$ cat src/rtl/reg_trigger_delay_if.sv
// reg_trigger_delay_if: shared register bus between the bus master and this peripheral
interface reg_trigger_delay_if;
  logic [5:0]  reg_address;
  logic [15:0] reg_bytecnt;
  logic [7:0]  reg_datai;
  logic [7:0]  reg_datao;
  logic [15:0] reg_size;
  logic        reg_read;
  logic        reg_write;
  logic        reg_addrvalid;
  logic [5:0]  reg_hypaddress;
  logic [15:0] reg_hyplen;
  logic        reg_stream;
  modport master (
    output reg_address, reg_bytecnt, reg_datai, reg_size, reg_read, reg_write, reg_addrvalid, reg_hypaddress,
    input  reg_datao, reg_hyplen, reg_stream
  );
  modport slave (
    input  reg_address, reg_bytecnt, reg_datai, reg_size, reg_read, reg_write, reg_addrvalid, reg_hypaddress,
    output reg_datao, reg_hyplen, reg_stream
  );
endinterface

$ cat src/rtl/reg_trigger_delay.sv
// reg_trigger_delay: programmable delayed, width-controlled trigger pulse on the register bus
module reg_trigger_delay #(
  parameter logic [5:0] REG_CFG  = 6'd36,
  parameter logic [5:0] REG_STAT = 6'd37
) (
  input  logic                      clk,
  input  logic                      reset_i,
  reg_trigger_delay_if.slave        bus,
  input  logic                      trigger_i,
  output logic                      trigger_delayed_o,
  output logic                      armed_o
);
  typedef enum logic [1:0] {IDLE = 2'd0, ARMED = 2'd1, DELAY = 2'd2, PULSE = 2'd3} state_t;
  state_t      state_q, state_d;
  logic [31:0] delay_q, dly_q, dly_d;
  logic [15:0] width_q, wid_q, wid_d, acc_q;
  logic [7:0]  miss_q, datao_q, rdata;
  logic        enable_q, invert_q, cont_q, arm_q, out_q;
  logic [2:0]  sync_q;
  logic        trig_edge, wr_cfg, clr_stat, acc_inc, miss_inc;
  logic [55:0] cfg_w, cfg_sh;
  logic [31:0] stat_w, stat_sh;
  logic        unused_size;
  assign unused_size = ^bus.reg_size;
  assign wr_cfg   = bus.reg_write & bus.reg_addrvalid & (bus.reg_address == REG_CFG);
  assign clr_stat = bus.reg_write & bus.reg_addrvalid & (bus.reg_address == REG_STAT);
  assign trig_edge = sync_q[1] & ~sync_q[2];
  assign miss_inc  = trig_edge & ((state_q == DELAY) | (state_q == PULSE));
  assign armed_o   = state_q == ARMED;
  assign trigger_delayed_o = out_q;
  assign bus.reg_datao  = datao_q;
  assign bus.reg_stream = 1'b0;
  assign bus.reg_hyplen = bus.reg_hypaddress == REG_CFG  ? 16'd7 :
                          bus.reg_hypaddress == REG_STAT ? 16'd4 : 16'd0;
  // live configuration; arm is a one-cycle strobe raised by the write itself
  always_ff @(posedge clk or negedge reset_i) begin
    if (!reset_i) begin
      delay_q  <= '0;
      width_q  <= '0;
      enable_q <= 1'b0;
      invert_q <= 1'b0;
      cont_q   <= 1'b0;
      arm_q    <= 1'b0;
    end else begin
      arm_q <= wr_cfg && bus.reg_bytecnt == 16'd6 && bus.reg_datai[3];
      if (wr_cfg)
        case (bus.reg_bytecnt)
          16'd0: delay_q[7:0]   <= bus.reg_datai;
          16'd1: delay_q[15:8]  <= bus.reg_datai;
          16'd2: delay_q[23:16] <= bus.reg_datai;
          16'd3: delay_q[31:24] <= bus.reg_datai;
          16'd4: width_q[7:0]   <= bus.reg_datai;
          16'd5: width_q[15:8]  <= bus.reg_datai;
          16'd6: {cont_q, invert_q, enable_q} <= bus.reg_datai[2:0];
          default: ;
        endcase
    end
  end
  // three-flop synchroniser feeding the rising-edge detector
  always_ff @(posedge clk or negedge reset_i) begin
    if (!reset_i) sync_q <= '0;
    else sync_q <= {sync_q[1:0], trigger_i};
  end
  // state, shadow counters and the registered output
  always_ff @(posedge clk or negedge reset_i) begin
    if (!reset_i) begin
      state_q <= IDLE;
      dly_q   <= '0;
      wid_q   <= '0;
      out_q   <= 1'b0;
    end else begin
      state_q <= state_d;
      dly_q   <= dly_d;
      wid_q   <= wid_d;
      out_q   <= ((state_q == PULSE) & enable_q) ^ invert_q;
    end
  end
  // next state: dropping enable forces IDLE from anywhere
  always_comb begin
    state_d = state_q;
    dly_d   = dly_q;
    wid_d   = wid_q;
    acc_inc = 1'b0;
    if (!enable_q) state_d = IDLE;
    else
      case (state_q)
        IDLE:  state_d = (arm_q | cont_q) ? ARMED : IDLE;
        ARMED: if (trig_edge) begin
          dly_d   = delay_q;
          wid_d   = width_q == 16'd0 ? 16'd1 : width_q;
          acc_inc = 1'b1;
          state_d = delay_q == 32'd0 ? PULSE : DELAY;
        end
        DELAY: if (dly_q == 32'd1) state_d = PULSE;
          else dly_d = dly_q - 32'd1;
        PULSE: if (wid_q == 16'd1) state_d = cont_q ? ARMED : IDLE;
          else wid_d = wid_q - 16'd1;
        default: state_d = IDLE;
      endcase
  end
  // saturating statistics; a clear beats a simultaneous increment
  always_ff @(posedge clk or negedge reset_i) begin
    if (!reset_i) begin
      acc_q  <= '0;
      miss_q <= '0;
    end else begin
      acc_q  <= clr_stat ? '0 : (acc_inc && acc_q != 16'hFFFF) ? acc_q + 16'd1 : acc_q;
      miss_q <= clr_stat ? '0 : (miss_inc && miss_q != 8'hFF) ? miss_q + 8'd1 : miss_q;
    end
  end
  assign cfg_w   = {4'b0, arm_q, cont_q, invert_q, enable_q, width_q, delay_q};
  assign stat_w  = {miss_q, acc_q, 6'b0, state_q};
  assign cfg_sh  = cfg_w >> {bus.reg_bytecnt[2:0], 3'b000};
  assign stat_sh = stat_w >> {bus.reg_bytecnt[1:0], 3'b000};
  assign rdata   = (bus.reg_address == REG_CFG  && bus.reg_bytecnt < 16'd7) ? cfg_sh[7:0] :
                   (bus.reg_address == REG_STAT && bus.reg_bytecnt < 16'd4) ? stat_sh[7:0] : 8'h00;
  // registered read data, zero whenever this block is not being read
  always_ff @(posedge clk or negedge reset_i) begin
    if (!reset_i) datao_q <= '0;
    else datao_q <= (bus.reg_read & bus.reg_addrvalid) ? rdata : 8'h00;
  end
endmodule

$ cat src/flat_wrapper.sv
// flat-port wrapper written by rule: the top's interface ports become plain ports
module reg_trigger_delay_flat 
#(
  parameter logic [5:0] REG_CFG  = 6'd36,
  parameter logic [5:0] REG_STAT = 6'd37
)
  (clk, reset_i, trigger_i, trigger_delayed_o, armed_o, bus_reg_address, bus_reg_bytecnt, bus_reg_datai, bus_reg_size, bus_reg_read, bus_reg_write, bus_reg_addrvalid, bus_reg_hypaddress, bus_reg_datao, bus_reg_hyplen, bus_reg_stream);
  reg_trigger_delay_if bus_i ();
  input  logic clk;
  input  logic reset_i;
  input  logic trigger_i;
  output logic trigger_delayed_o;
  output logic armed_o;
  input wire logic [$bits(bus_i.reg_address)-1:0] bus_reg_address;
  input wire logic [$bits(bus_i.reg_bytecnt)-1:0] bus_reg_bytecnt;
  input wire logic [$bits(bus_i.reg_datai)-1:0] bus_reg_datai;
  input wire logic [$bits(bus_i.reg_size)-1:0] bus_reg_size;
  input wire logic [$bits(bus_i.reg_read)-1:0] bus_reg_read;
  input wire logic [$bits(bus_i.reg_write)-1:0] bus_reg_write;
  input wire logic [$bits(bus_i.reg_addrvalid)-1:0] bus_reg_addrvalid;
  input wire logic [$bits(bus_i.reg_hypaddress)-1:0] bus_reg_hypaddress;
  output wire logic [$bits(bus_i.reg_datao)-1:0] bus_reg_datao;
  output wire logic [$bits(bus_i.reg_hyplen)-1:0] bus_reg_hyplen;
  output wire logic [$bits(bus_i.reg_stream)-1:0] bus_reg_stream;
  assign bus_i.reg_address = bus_reg_address;
  assign bus_i.reg_bytecnt = bus_reg_bytecnt;
  assign bus_i.reg_datai = bus_reg_datai;
  assign bus_i.reg_size = bus_reg_size;
  assign bus_i.reg_read = bus_reg_read;
  assign bus_i.reg_write = bus_reg_write;
  assign bus_i.reg_addrvalid = bus_reg_addrvalid;
  assign bus_i.reg_hypaddress = bus_reg_hypaddress;
  assign bus_reg_datao = bus_i.reg_datao;
  assign bus_reg_hyplen = bus_i.reg_hyplen;
  assign bus_reg_stream = bus_i.reg_stream;
  reg_trigger_delay #(.REG_CFG(REG_CFG), .REG_STAT(REG_STAT)) u_core (.clk(clk), .reset_i(reset_i), .bus(bus_i), .trigger_i(trigger_i), .trigger_delayed_o(trigger_delayed_o), .armed_o(armed_o));
endmodule
$ cat config.mk
export PLATFORM = asap7
export DESIGN_NAME = reg_trigger_delay_flat
export DESIGN_NICKNAME = d
export VERILOG_FILES = /design/src/rtl/reg_trigger_delay_if.sv /design/src/rtl/reg_trigger_delay.sv /design/src/flat_wrapper.sv
export SDC_FILE = /design/constraint.sdc
export NUM_CORES = 1
export LEC_CHECK = 0
export BUFFER_PORTS_ARGS = -buffer_cell BUFx2_ASAP7_75t_R
export CAP_MARGIN = 15
export CORE_MARGIN = 1
export CORE_UTILIZATION = 38
export CORNER = BC
export CTS_BUF_LIST = BUFx2_ASAP7_75t_R BUFx4_ASAP7_75t_R BUFx8_ASAP7_75t_R
export CTS_CLUSTER_SIZE = 20
export DETAILED_ROUTE_END_ITERATION = 10
export GPL_ROUTABILITY_DRIVEN = 0
export SLEW_MARGIN = 20
export SYNTH_ARGS = -nofsm -noshare
export SYNTH_HDL_FRONTEND = slang
export SYNTH_SLANG_ARGS = --single-unit
$ cat constraint.sdc
# times in ps, capacitances in fF
create_clock -name clk -period 640 [get_ports clk]
set_input_delay 64 -clock clk [delete_from_list [all_inputs] [get_ports clk]]
set_output_delay 64 -clock clk [all_outputs]
set_load 2 [all_outputs]
==> impl_metrics.env, run 1 <==
export IMPL_root_buffer="BUFx4"
export IMPL_timing_hold_worst_class="input port to flip-flop"
export IMPL_placed_cells=1151
export IMPL_routed_wire_length_per_instance_um=2.40
export IMPL_critical_path_buf_inv_count=1
export IMPL_vias_per_cell=7.68
export IMPL_fin_crit_ps=364
export IMPL_timing_reg2reg_worst_path_depth=6
export IMPL_grt_overflow_total=0
export IMPL_fin_setup_tns_ps=0
export IMPL_critPathLaunchType="flip-flop"
export IMPL_die_span_x_um=20.0
export IMPL_groute_usage_overall_pct=8.56
export IMPL_grt_max_degree=76
export IMPL_timing_critical_path_fanout_max=25
export IMPL_cts_reportedPaths_clkPinSlew_ps=12
export IMPL_netlist_area_um2=123
export IMPL_crit_path_cell_trace="INVx1 > AO211x2 > NAND3x1 > AO21x1 > OR2x2 > AO21x1"
export IMPL_final_setup_viol_count=0
export IMPL_avgSynthCellArea_um2=0.139
export IMPL_vias=9086
export IMPL_final_cell_count_no_fill=1183
export IMPL_gate_count_after_technology_mapping=883
export IMPL_areaGrowthSynthToFinish_pct=11.0
export IMPL_floorplan_initialDensity_pct=38.5
export IMPL_final_hold_viol_count=0
export IMPL_slew_headroom_pct=31.1
export IMPL_sink_count=138
export IMPL_grt_pass1_wl_um=4370
export IMPL_clock_skew_ps=4.45
export IMPL_drt_first_iter_violations=197
export IMPL_cts_htree_levels=4
export IMPL_maxSlewViolCount=0
export IMPL_static_leakage_power_nw=71.1
export IMPL_design_final_nets=1099
export IMPL_layout_common_cells="DFFASRHQNx1, TIEHIx1, NAND2x1"
export IMPL_critical_path_max_stage_delay_ps=91
export IMPL_path_delay_family="compound AO/OA/AOI/OAI gates"
export IMPL_placed_cell_area_um2=132
export IMPL_ys_seq_elements=138
export IMPL_grt_pass1_vias=7835
export IMPL_worst_ep_arrival_time_ps=408
export IMPL_achievable_frequency_mhz=2740
export IMPL_cts_resized=0
export IMPL_final_antenna_net_count=0
export IMPL_synth_ff_type="DFFASRHQNx1"
export IMPL_vdd_drop_max_v=0.00320
export IMPL_number_of_fill_cells=1680
export IMPL_status="finished clean"
export IMPL_clk_insertion_delay_late_ps=60
export IMPL_postCtsSetupRepairBufs=0
export IMPL_p_per_area_nw_per_um2=9500
export IMPL_wl_um=2840
export IMPL_grt_setup_unrepaired="false"
export IMPL_timing_hold_worst_path_depth=2
export IMPL_synth_sequential_area_ratio_pct=42.5
export IMPL_final_seq_area_um2=52.3
export IMPL_cpMostUsedCell="AO21x1"
export IMPL_tritoncts_num_buffers=17
export IMPL_design_power_total_mw=1.30
export IMPL_placement_rows=66
export IMPL_synth_warning_count=1
export IMPL_drv_max_cap_violation_count=0
export IMPL_fp_dieArea_um2=400
export IMPL_endpoint_kind="flip-flop"
export IMPL_tightest_slew_ps=220
export IMPL_multiInputGateArea_um2=61.5
export IMPL_io_pins=85
export IMPL_drive_gt1_share_pct=26.1
export IMPL_async_flop_share_pct=100
export IMPL_timing_critical_path_required_ps=684
export IMPL_antenna_cells=0
export IMPL_clk_path_buf_depth=2
export IMPL_timing_setup_critical_path_class="flip-flop to flip-flop"
export IMPL_design_core_area_um2=319
export IMPL_timing_critical_path_slowest_stage_cell="AO21x1"
export IMPL_buffer_ports_inserted=54
export IMPL_drc=0
export IMPL_place_detailed_hpwl_um=2040
export IMPL_drt_pass1_iterations=4
export IMPL_fin_area_um2=137
export IMPL_cp_num_cells=6
export IMPL_period_utilization_post_route_pct=56.9
export IMPL_clock_tree_from_tritoncts="built"
export IMPL_synth_lib_cells_used_distinct=44
export IMPL_die_height_um=20.0
[per-stage QoR]
stage,utilization (%),hold slack [ps],worst slack (ps)
finish,42.7,16.3,276
global route,42.7,12.0,265
CTS,42.6,1.69,268
detailed placement,41.4,31.5,271
global placement,41.2,31.6,268
floorplan,-,30.8,383
[routing by layer]
layer	track usage (%)	wire (um)	vias to the layer above
M1	-	-	3303
M2	22.5	1250	5246
M3	15.9	1340	492
M4	2.02	214	45
M5	1.54	38	0
M6	0	0	0
M7	0	0	-
[power by group]
group | internal [mW] | switching (mW) | total (mW)
Combinational | 0.262 | 0.296 | 0.558
Sequential | 0.383 | 0.0979 | 0.481
Clock | 0.134 | 0.124 | 0.258
Total | 0.779 | 0.518 | 1.30
[cells in the mapped netlist (2+ instances only)]
master / count / share of area [%]
AND2x2: 32 / 2.3
AND3x1: 38 / 2.7
AND3x2: 7 / 0.58
AND4x1: 31 / 2.6
AND5x1: 18 / 1.7
AO21x1: 73 / 5.2
AO22x1: 3 / 0.32
AO32x1: 16 / 1.5
AOI211x1: 3 / 0.43
AOI21x1: 17 / 1.6
AOI22x1: 9 / 1.1
BUFx2: 53 / 3.1
BUFx3: 12 / 0.85
BUFx4f: 6 / 0.57
BUFx6f: 2 / 0.24
DFFASRHQNx1: 138 / 43
INVx1: 72 / 2.6
NAND2x1: 95 / 6.8
NOR2x1: 18 / 1.3
OA211x2: 23 / 2.2
OA21x2: 81 / 6.7
OA22x2: 4 / 0.47
OAI21x1: 29 / 2.8
OAI22x1: 28 / 3.3
OR2x2: 18 / 1.3
OR3x1: 17 / 1.2
OR3x2: 2 / 0.17
OR3x4: 2 / 0.21
OR4x1: 7 / 0.58
OR4x2: 4 / 0.38
OR5x1: 8 / 0.76
XNOR2x2: 3 / 0.39
XOR2x2: 3 / 0.39
[repair_timing]
item	CTS	global route
endpoints found under the hold margin	0	1
endpoints found under the setup margin	0	0
hold buffers	0	1
[kinds of logic after synthesis]
family / synth area share, %
AND/OR/NAND/NOR: 22.8
flip-flops: 42.5
XOR/XNOR: 1.07
AO/OA/AOI/OAI: 26.2
buffers and inverters: 7.36
other: 0.0711
[flip-flops by register name, indices dropped and copies added (netlist names), 2 cells and up]
register              cells
u_core.delay_q           32
u_core.dly_q             32
u_core.acc_q             16
u_core.wid_q             16
u_core.width_q           16
u_core.bus.reg_datao      8
u_core.miss_q             8
u_core.sync_q             3
u_core.state_q            2
[final cells by class]
| class | count | share of cell area [%] |
|---|---|---|
| flip-flops and latches | 138 | 38.3 |
| clock inverters | 9 | 0.459 |
| inverters | 72 | 2.31 |
| clock buffers | 20 | 2.36 |
| multi-input cells | 598 | 45.1 |
| repair buffers | 62 | 3.78 |
| well taps | 132 | 2.82 |
| tie cells | 152 | 4.87 |
[path summary, 6_finish.rpt]
path                       slack, ps          endpoint               from
min                               16  u_core.sync_q[0]          trigger_i
max                              276  u_core.dly_q[23]  u_core.state_q[1]
min reg2reg                       32  u_core.sync_q[1]   u_core.sync_q[0]
min in group asynchronous         17  u_core.dly_q[18]            reset_i
max in group asynchronous        514   u_core.enable_q            reset_i
max reg2reg                      276  u_core.dly_q[23]  u_core.state_q[1]
[worst reg2reg max path: stages (launching register included)]
cell	delay (ps)
DFFASRHQNx1	91
INVx1	50
AO211x2	32
NAND3x1	17
AO21x1	92
OR2x2	54
AO21x1	14
Power figures use the tool's default switching activity.
==> run 2, diff against run 1 <==
clock period = 320 ps   (was 640 ps; I/O delays follow)
==> run 2 against run 1 <==
  * Global-route usage grew 0.20 points
  * Cell area grew 1.7%
  * Hold slack lost 13 ps
  * Register-to-register slack lost 220 ps
  * Worst setup slack lost 220 ps
  * Largest power group unchanged
  * Cell count grew 2.8%
  * Sequential cell count is the same
==> impl_metrics.env, run 2 (synthesis gave the netlist of run 1 again) <==
export IMPL_groute_usage_overall_pct=8.76
export IMPL_grt_overflow_total=0
export IMPL_die_span_x_um=20.0
export IMPL_vias_per_cell=7.58
export IMPL_grt_pass1_wl_um=4420
export IMPL_drv_max_cap_violation_count=0
export IMPL_timing_setup_critical_path_class="flip-flop to flip-flop"
export IMPL_timing_critical_path_required_ps=363
export IMPL_antenna_cells=0
export IMPL_critPathLaunchType="flip-flop"
export IMPL_critical_path_buf_inv_count=2
export IMPL_fp_dieArea_um2=400
export IMPL_sink_count=138
export IMPL_clock_tree_from_tritoncts="built"
export IMPL_setup_reg_to_reg_worst_slack_ps=51
export IMPL_drc=0
export IMPL_wl_um=2880
export IMPL_vias=9222
export IMPL_routed_wire_length_per_instance_um=2.36
export IMPL_achievable_frequency_mhz=3710
export IMPL_place_detailed_hpwl_um=2060
export IMPL_worstReg2RegEnd="u_core.dly_q[15]"
export IMPL_tritoncts_num_buffers=17
export IMPL_design_final_nets=1130
export IMPL_rr_startpoint="u_core.state_q[1]"
export IMPL_placement_rows=66
export IMPL_io_pins=85
export IMPL_clk_path_buf_depth=2
export IMPL_clock_skew_ps=4.65
export IMPL_slew_headroom_pct=16.2
export IMPL_worst_ep_arrival_time_ps=312
export IMPL_endpoint_kind="flip-flop"
export IMPL_period_utilization_post_route_pct=84.1
export IMPL_vdd_drop_max_v=0.00417
export IMPL_grt_max_degree=84
export IMPL_drt_m2_wl_um=1260
export IMPL_final_setup_viol_count=0
export IMPL_design_core_area_um2=319
export IMPL_status="finished clean"
export IMPL_grt_setup_unrepaired="false"
export IMPL_final_antenna_net_count=0
export IMPL_timing_critical_path_slowest_stage_cell="DFFASRHQNx1"
export IMPL_areaGrowthSynthToFinish_pct=12.9
export IMPL_timing_critical_path_fanout_max=13
export IMPL_fin_area_um2=139
export IMPL_static_leakage_power_nw=72.7
export IMPL_m4_length_um=234
export IMPL_dr_wl_m3_um=1340
export IMPL_reg_top3="u_core.delay_q x32, u_core.dly_q x32"
export IMPL_cp_num_cells=6
export IMPL_fin_crit_ps=269
export IMPL_die_height_um=20.0
export IMPL_layout_common_cells="DFFASRHQNx1, TIEHIx1, NAND2x1"
export IMPL_timing_hold_worst_class="input port to async pin"
export IMPL_timing_reg2reg_worst_path_depth=6
export IMPL_fin_setup_tns_ps=0
export IMPL_worst_setup_path_startpoint="u_core.state_q[1]"
export IMPL_critical_path_max_stage_delay_ps=58
export IMPL_postCtsSetupRepairBufs=0
export IMPL_drt_pass1_iterations=4
export IMPL_clk_insertion_delay_late_ps=61
export IMPL_crit_path_cell_trace="INVx1 > AO211x2 > NAND3x1 > AO21x1 > BUFx3 > OAI22x1"
export IMPL_cts_reportedPaths_clkPinSlew_ps=14
export IMPL_maxSlewViolCount=0
export IMPL_placed_cell_area_um2=133
export IMPL_cts_htree_levels=4
export IMPL_root_buffer="BUFx4"
export IMPL_drive_gt1_share_pct=28.3
export IMPL_p_per_area_nw_per_um2=18800
export IMPL_path_delay_family="compound AO/OA/AOI/OAI gates"
export IMPL_drt_first_iter_violations=303
export IMPL_tightest_slew_ps=268
export IMPL_buffer_ports_inserted=54
export IMPL_final_hold_viol_count=0
export IMPL_grt_pass1_vias=7931
export IMPL_floorplan_initialDensity_pct=38.5
==> run 2: cell types whose count changed in the layout (fill, tap and decap cells not counted) <==
cell    previous run  this run
BUFx3              2        16
BUFx10             3         0
BUFx2             56        76
INVx4              2         1
INVx2              4         3
INVx5              0         4
==> run 2: timing repair <==
item / CTS / global route
endpoints found under the setup margin: 0 / 0
hold endpoints to repair: 81 / 8
resized for setup: 0 / 0
hold buffers: 18 / 3
==> run 2: worst max path at each step <==
stage | to | slack [ps]
4_1_cts | u_core.dly_q[15] | 54
5_1_grt | u_core.dly_q[15] | 44
2_1_floorplan | u_core.acc_q[4] | 84
6_report | u_core.dly_q[15] | 51
3_5_place_dp | u_core.dly_q[15] | 57
3_3_place_gp | u_core.dly_q[15] | 59
==> run 2: per-layer routing <==
metal	up-vias	part of all wire (%)	track usage [%]
M6	0	0	0
M1	3367	-	-
M4	54	8.1	2.45
M5	0	1.6	2.01
M2	5303	44	22.5
M7	-	0	0
M3	498	47	16.1
==> run 2: power breakdown <==
group | leakage (nW) | switching [mW] | internal [mW] | total [mW]
sequential | 16.8 | 0.172 | 0.765 | 0.936
combinational | 52.5 | 0.618 | 0.511 | 1.13
clock | 3.39 | 0.268 | 0.275 | 0.543
total | 72.7 | 1.06 | 1.55 | 2.61
==> run 2: worst min-delay path, stage by stage <==
cell	delay (ps)
BUFx2	10
BUFx2	11
BUFx3	12
BUFx6f	19
==> run 2: stage by stage <==
step / utilization (%) / std cells / hold WS [ps] / power [mW] / setup slack, ps
3_3_place_gp: 41.7 / 1164 / 31.9 / 2.06 / 58.9
3_5_place_dp: 41.7 / 1164 / 32.6 / 2.07 / 57.0
5_1_grt: 43.5 / 1216 / 0.0348 / 2.70 / 44.1
2_1_floorplan: - / 1033 / 15.1 / 1.95 / 84.3
6_report: 43.5 / 1216 / 3.50 / 2.61 / 50.8
4_1_cts: 43.4 / 1213 / 1.21 / 2.61 / 53.5
==> run 2: layout make-up <==
cell class	count	area (um^2)
timing repair buffer	93	7.23
tap	132	3.85
fill	1657	181
multi-input combinational	598	61.5
tie	152	6.65
clock inverter	11	0.889
inverter	72	3.15
sequential	138	52.3
clock buffer	20	3.22
==> run 3, diff against run 2 <==
clock period = 270 ps   (was 320 ps; I/O delays follow)
==> run 3 against run 2 <==
  * Utilization up 0.58 points
  * Largest cell class unchanged
  * Non-clock buffer count up 22
  * First-iteration DRC count down 21%
  * Critical path type unchanged
  * Via count up 1.0%
==> impl_metrics.env, run 3 (synthesis gave the netlist of run 1 again) <==
export IMPL_groute_usage_overall_pct=8.74
export IMPL_cts_resized=0
export IMPL_sink_count=138
export IMPL_timing_hold_worst_class="input port to async pin"
export IMPL_period_utilization_post_route_pct=93.2
export IMPL_placed_cell_area_um2=135
export IMPL_routed_wire_length_per_instance_um=2.33
export IMPL_crit_path_cell_trace="OR5x1 > OR5x2 > OAI21x1 > BUFx3 > OR3x2 > AND3x2"
export IMPL_fin_crit_ps=252
export IMPL_gr_util_m2_pct=22.6
export IMPL_timing_critical_path_slowest_stage_cell="OR5x2"
export IMPL_cts_htree_levels=4
export IMPL_critical_path_buf_inv_count=1
export IMPL_worstReg2RegEnd="u_core.acc_q[1]"
export IMPL_drv_max_cap_violation_count=0
export IMPL_grt_overflow_total=0
export IMPL_worst_ep_arrival_time_ps=295
export IMPL_placed_cells=1179
export IMPL_fin_area_um2=141
export IMPL_cts_reportedPaths_clkPinSlew_ps=13
export IMPL_grt_pass1_wl_um=4470
export IMPL_floorplan_initialDensity_pct=38.5
export IMPL_grt_m3_usage_pct=16.4
export IMPL_final_setup_viol_count=0
export IMPL_status="finished clean"
export IMPL_clk_insertion_delay_late_ps=59
export IMPL_endpoint_kind="flip-flop"
export IMPL_die_height_um=20.0
export IMPL_fin_setup_tns_ps=0
export IMPL_grt_max_degree=101
export IMPL_slew_headroom_pct=16.2
export IMPL_antenna_cells=0
export IMPL_critical_path_max_stage_delay_ps=49
export IMPL_final_hold_viol_count=0
export IMPL_design_final_nets=1152
export IMPL_drc=0
export IMPL_clock_skew_ps=4.20
export IMPL_place_detailed_hpwl_um=2080
export IMPL_p_per_area_nw_per_um2=22200
export IMPL_clk_path_buf_depth=2
export IMPL_rr_startpoint="u_core.acc_q[3]"
export IMPL_grt_pass1_vias=8118
export IMPL_tritoncts_num_buffers=17
export IMPL_timing_setup_critical_path_class="flip-flop to flip-flop"
export IMPL_root_buffer="BUFx4"
export IMPL_reg_top3="u_core.delay_q x32, u_core.dly_q x32"
export IMPL_grt_setup_unrepaired="false"
export IMPL_final_antenna_net_count=0
export IMPL_vias=9316
export IMPL_die_span_x_um=20.0
export IMPL_drt_first_iter_violations=239
export IMPL_vias_per_cell=7.54
export IMPL_static_leakage_power_nw=74.5
export IMPL_drive_gt1_share_pct=29.6
export IMPL_timing_reg2reg_worst_path_depth=6
export IMPL_design_core_area_um2=319
export IMPL_tightest_slew_ps=268
export IMPL_path_delay_family="simple AND/OR/NAND/NOR gates"
export IMPL_setup_reg_to_reg_worst_slack_ps=18
export IMPL_buffer_ports_inserted=54
export IMPL_maxSlewViolCount=0
export IMPL_wl_um=2880
export IMPL_critPathLaunchType="flip-flop"
export IMPL_groute_layer_m4_usage_pct=2.30
export IMPL_placement_rows=66
export IMPL_clock_tree_from_tritoncts="built"
export IMPL_grt_busiest_layer="M2"
export IMPL_drt_pass1_iterations=4
export IMPL_vdd_drop_max_v=0.00874
export IMPL_timing_critical_path_fanout_max=12
export IMPL_timing_critical_path_required_ps=314
export IMPL_fp_dieArea_um2=400
export IMPL_layout_common_cells="DFFASRHQNx1, TIEHIx1, NAND2x1"
export IMPL_io_pins=85
export IMPL_final_cell_count_no_fill=1236
export IMPL_areaGrowthSynthToFinish_pct=14.4
export IMPL_achievable_frequency_mhz=3970
[run 3: worst reg2reg max path: stages (launching register included)]
cell         delay (ps)
DFFASRHQNx1          46
OR5x1                41
OR5x2                49
OAI21x1              37
BUFx3                28
OR3x2                16
AND3x2               20
[run 3: power breakdown]
group          switching (mW)  internal (mW)
logic                   0.763          0.637
registers               0.181          0.907
clock network           0.297          0.345
total                    1.24           1.89
[run 3: repair_timing]
item | CTS | global route
setup buffers | 0 | 0
hold buffers | 26 | 2
endpoints found under the hold margin | 113 | 8
[run 3: worst max-delay path by stage]
stage                       to  depth (start not counted)       startpoint
4_1_cts        u_core.acc_q[1]                          6  u_core.acc_q[3]
6_report       u_core.acc_q[1]                          6  u_core.acc_q[3]
3_3_place_gp   u_core.acc_q[1]                          6  u_core.acc_q[3]
5_1_grt        u_core.acc_q[1]                          6  u_core.acc_q[3]
2_1_floorplan  u_core.acc_q[4]                          7  u_core.acc_q[0]
3_5_place_dp   u_core.acc_q[1]                          6  u_core.acc_q[3]
[run 3: per-stage QoR]
step           util (%)  hold slack [ps]  total power [mW]  worst slack (ps)
6_report           44.0             3.98              3.13              18.3
5_1_grt            44.0             1.72              3.23              11.8
4_1_cts            44.0            0.632              3.13              19.5
3_5_place_dp       42.1             28.5              2.49              23.3
3_3_place_gp       42.1             28.2              2.48              25.1
2_1_floorplan         -             10.1              2.31              34.3
[run 3: layout make-up]
class,count,area (um^2)
fill,1703,179
multi-input combinational,598,61.5
sequential,138,52.3
timing repair buffer,115,9.11
tie,152,6.65
tap,132,3.85
clock buffer,21,3.50
inverter,72,3.15
clock inverter,8,0.569
[run 3: per-layer routing]
| layer | vias up | routed length (um) |
|---|---|---|
| M7 | - | 0 |
| M6 | 0 | 0 |
| M5 | 2 | 35 |
| M4 | 41 | 252 |
| M3 | 553 | 1360 |
| M2 | 5310 | 1240 |
| M1 | 3410 | - |
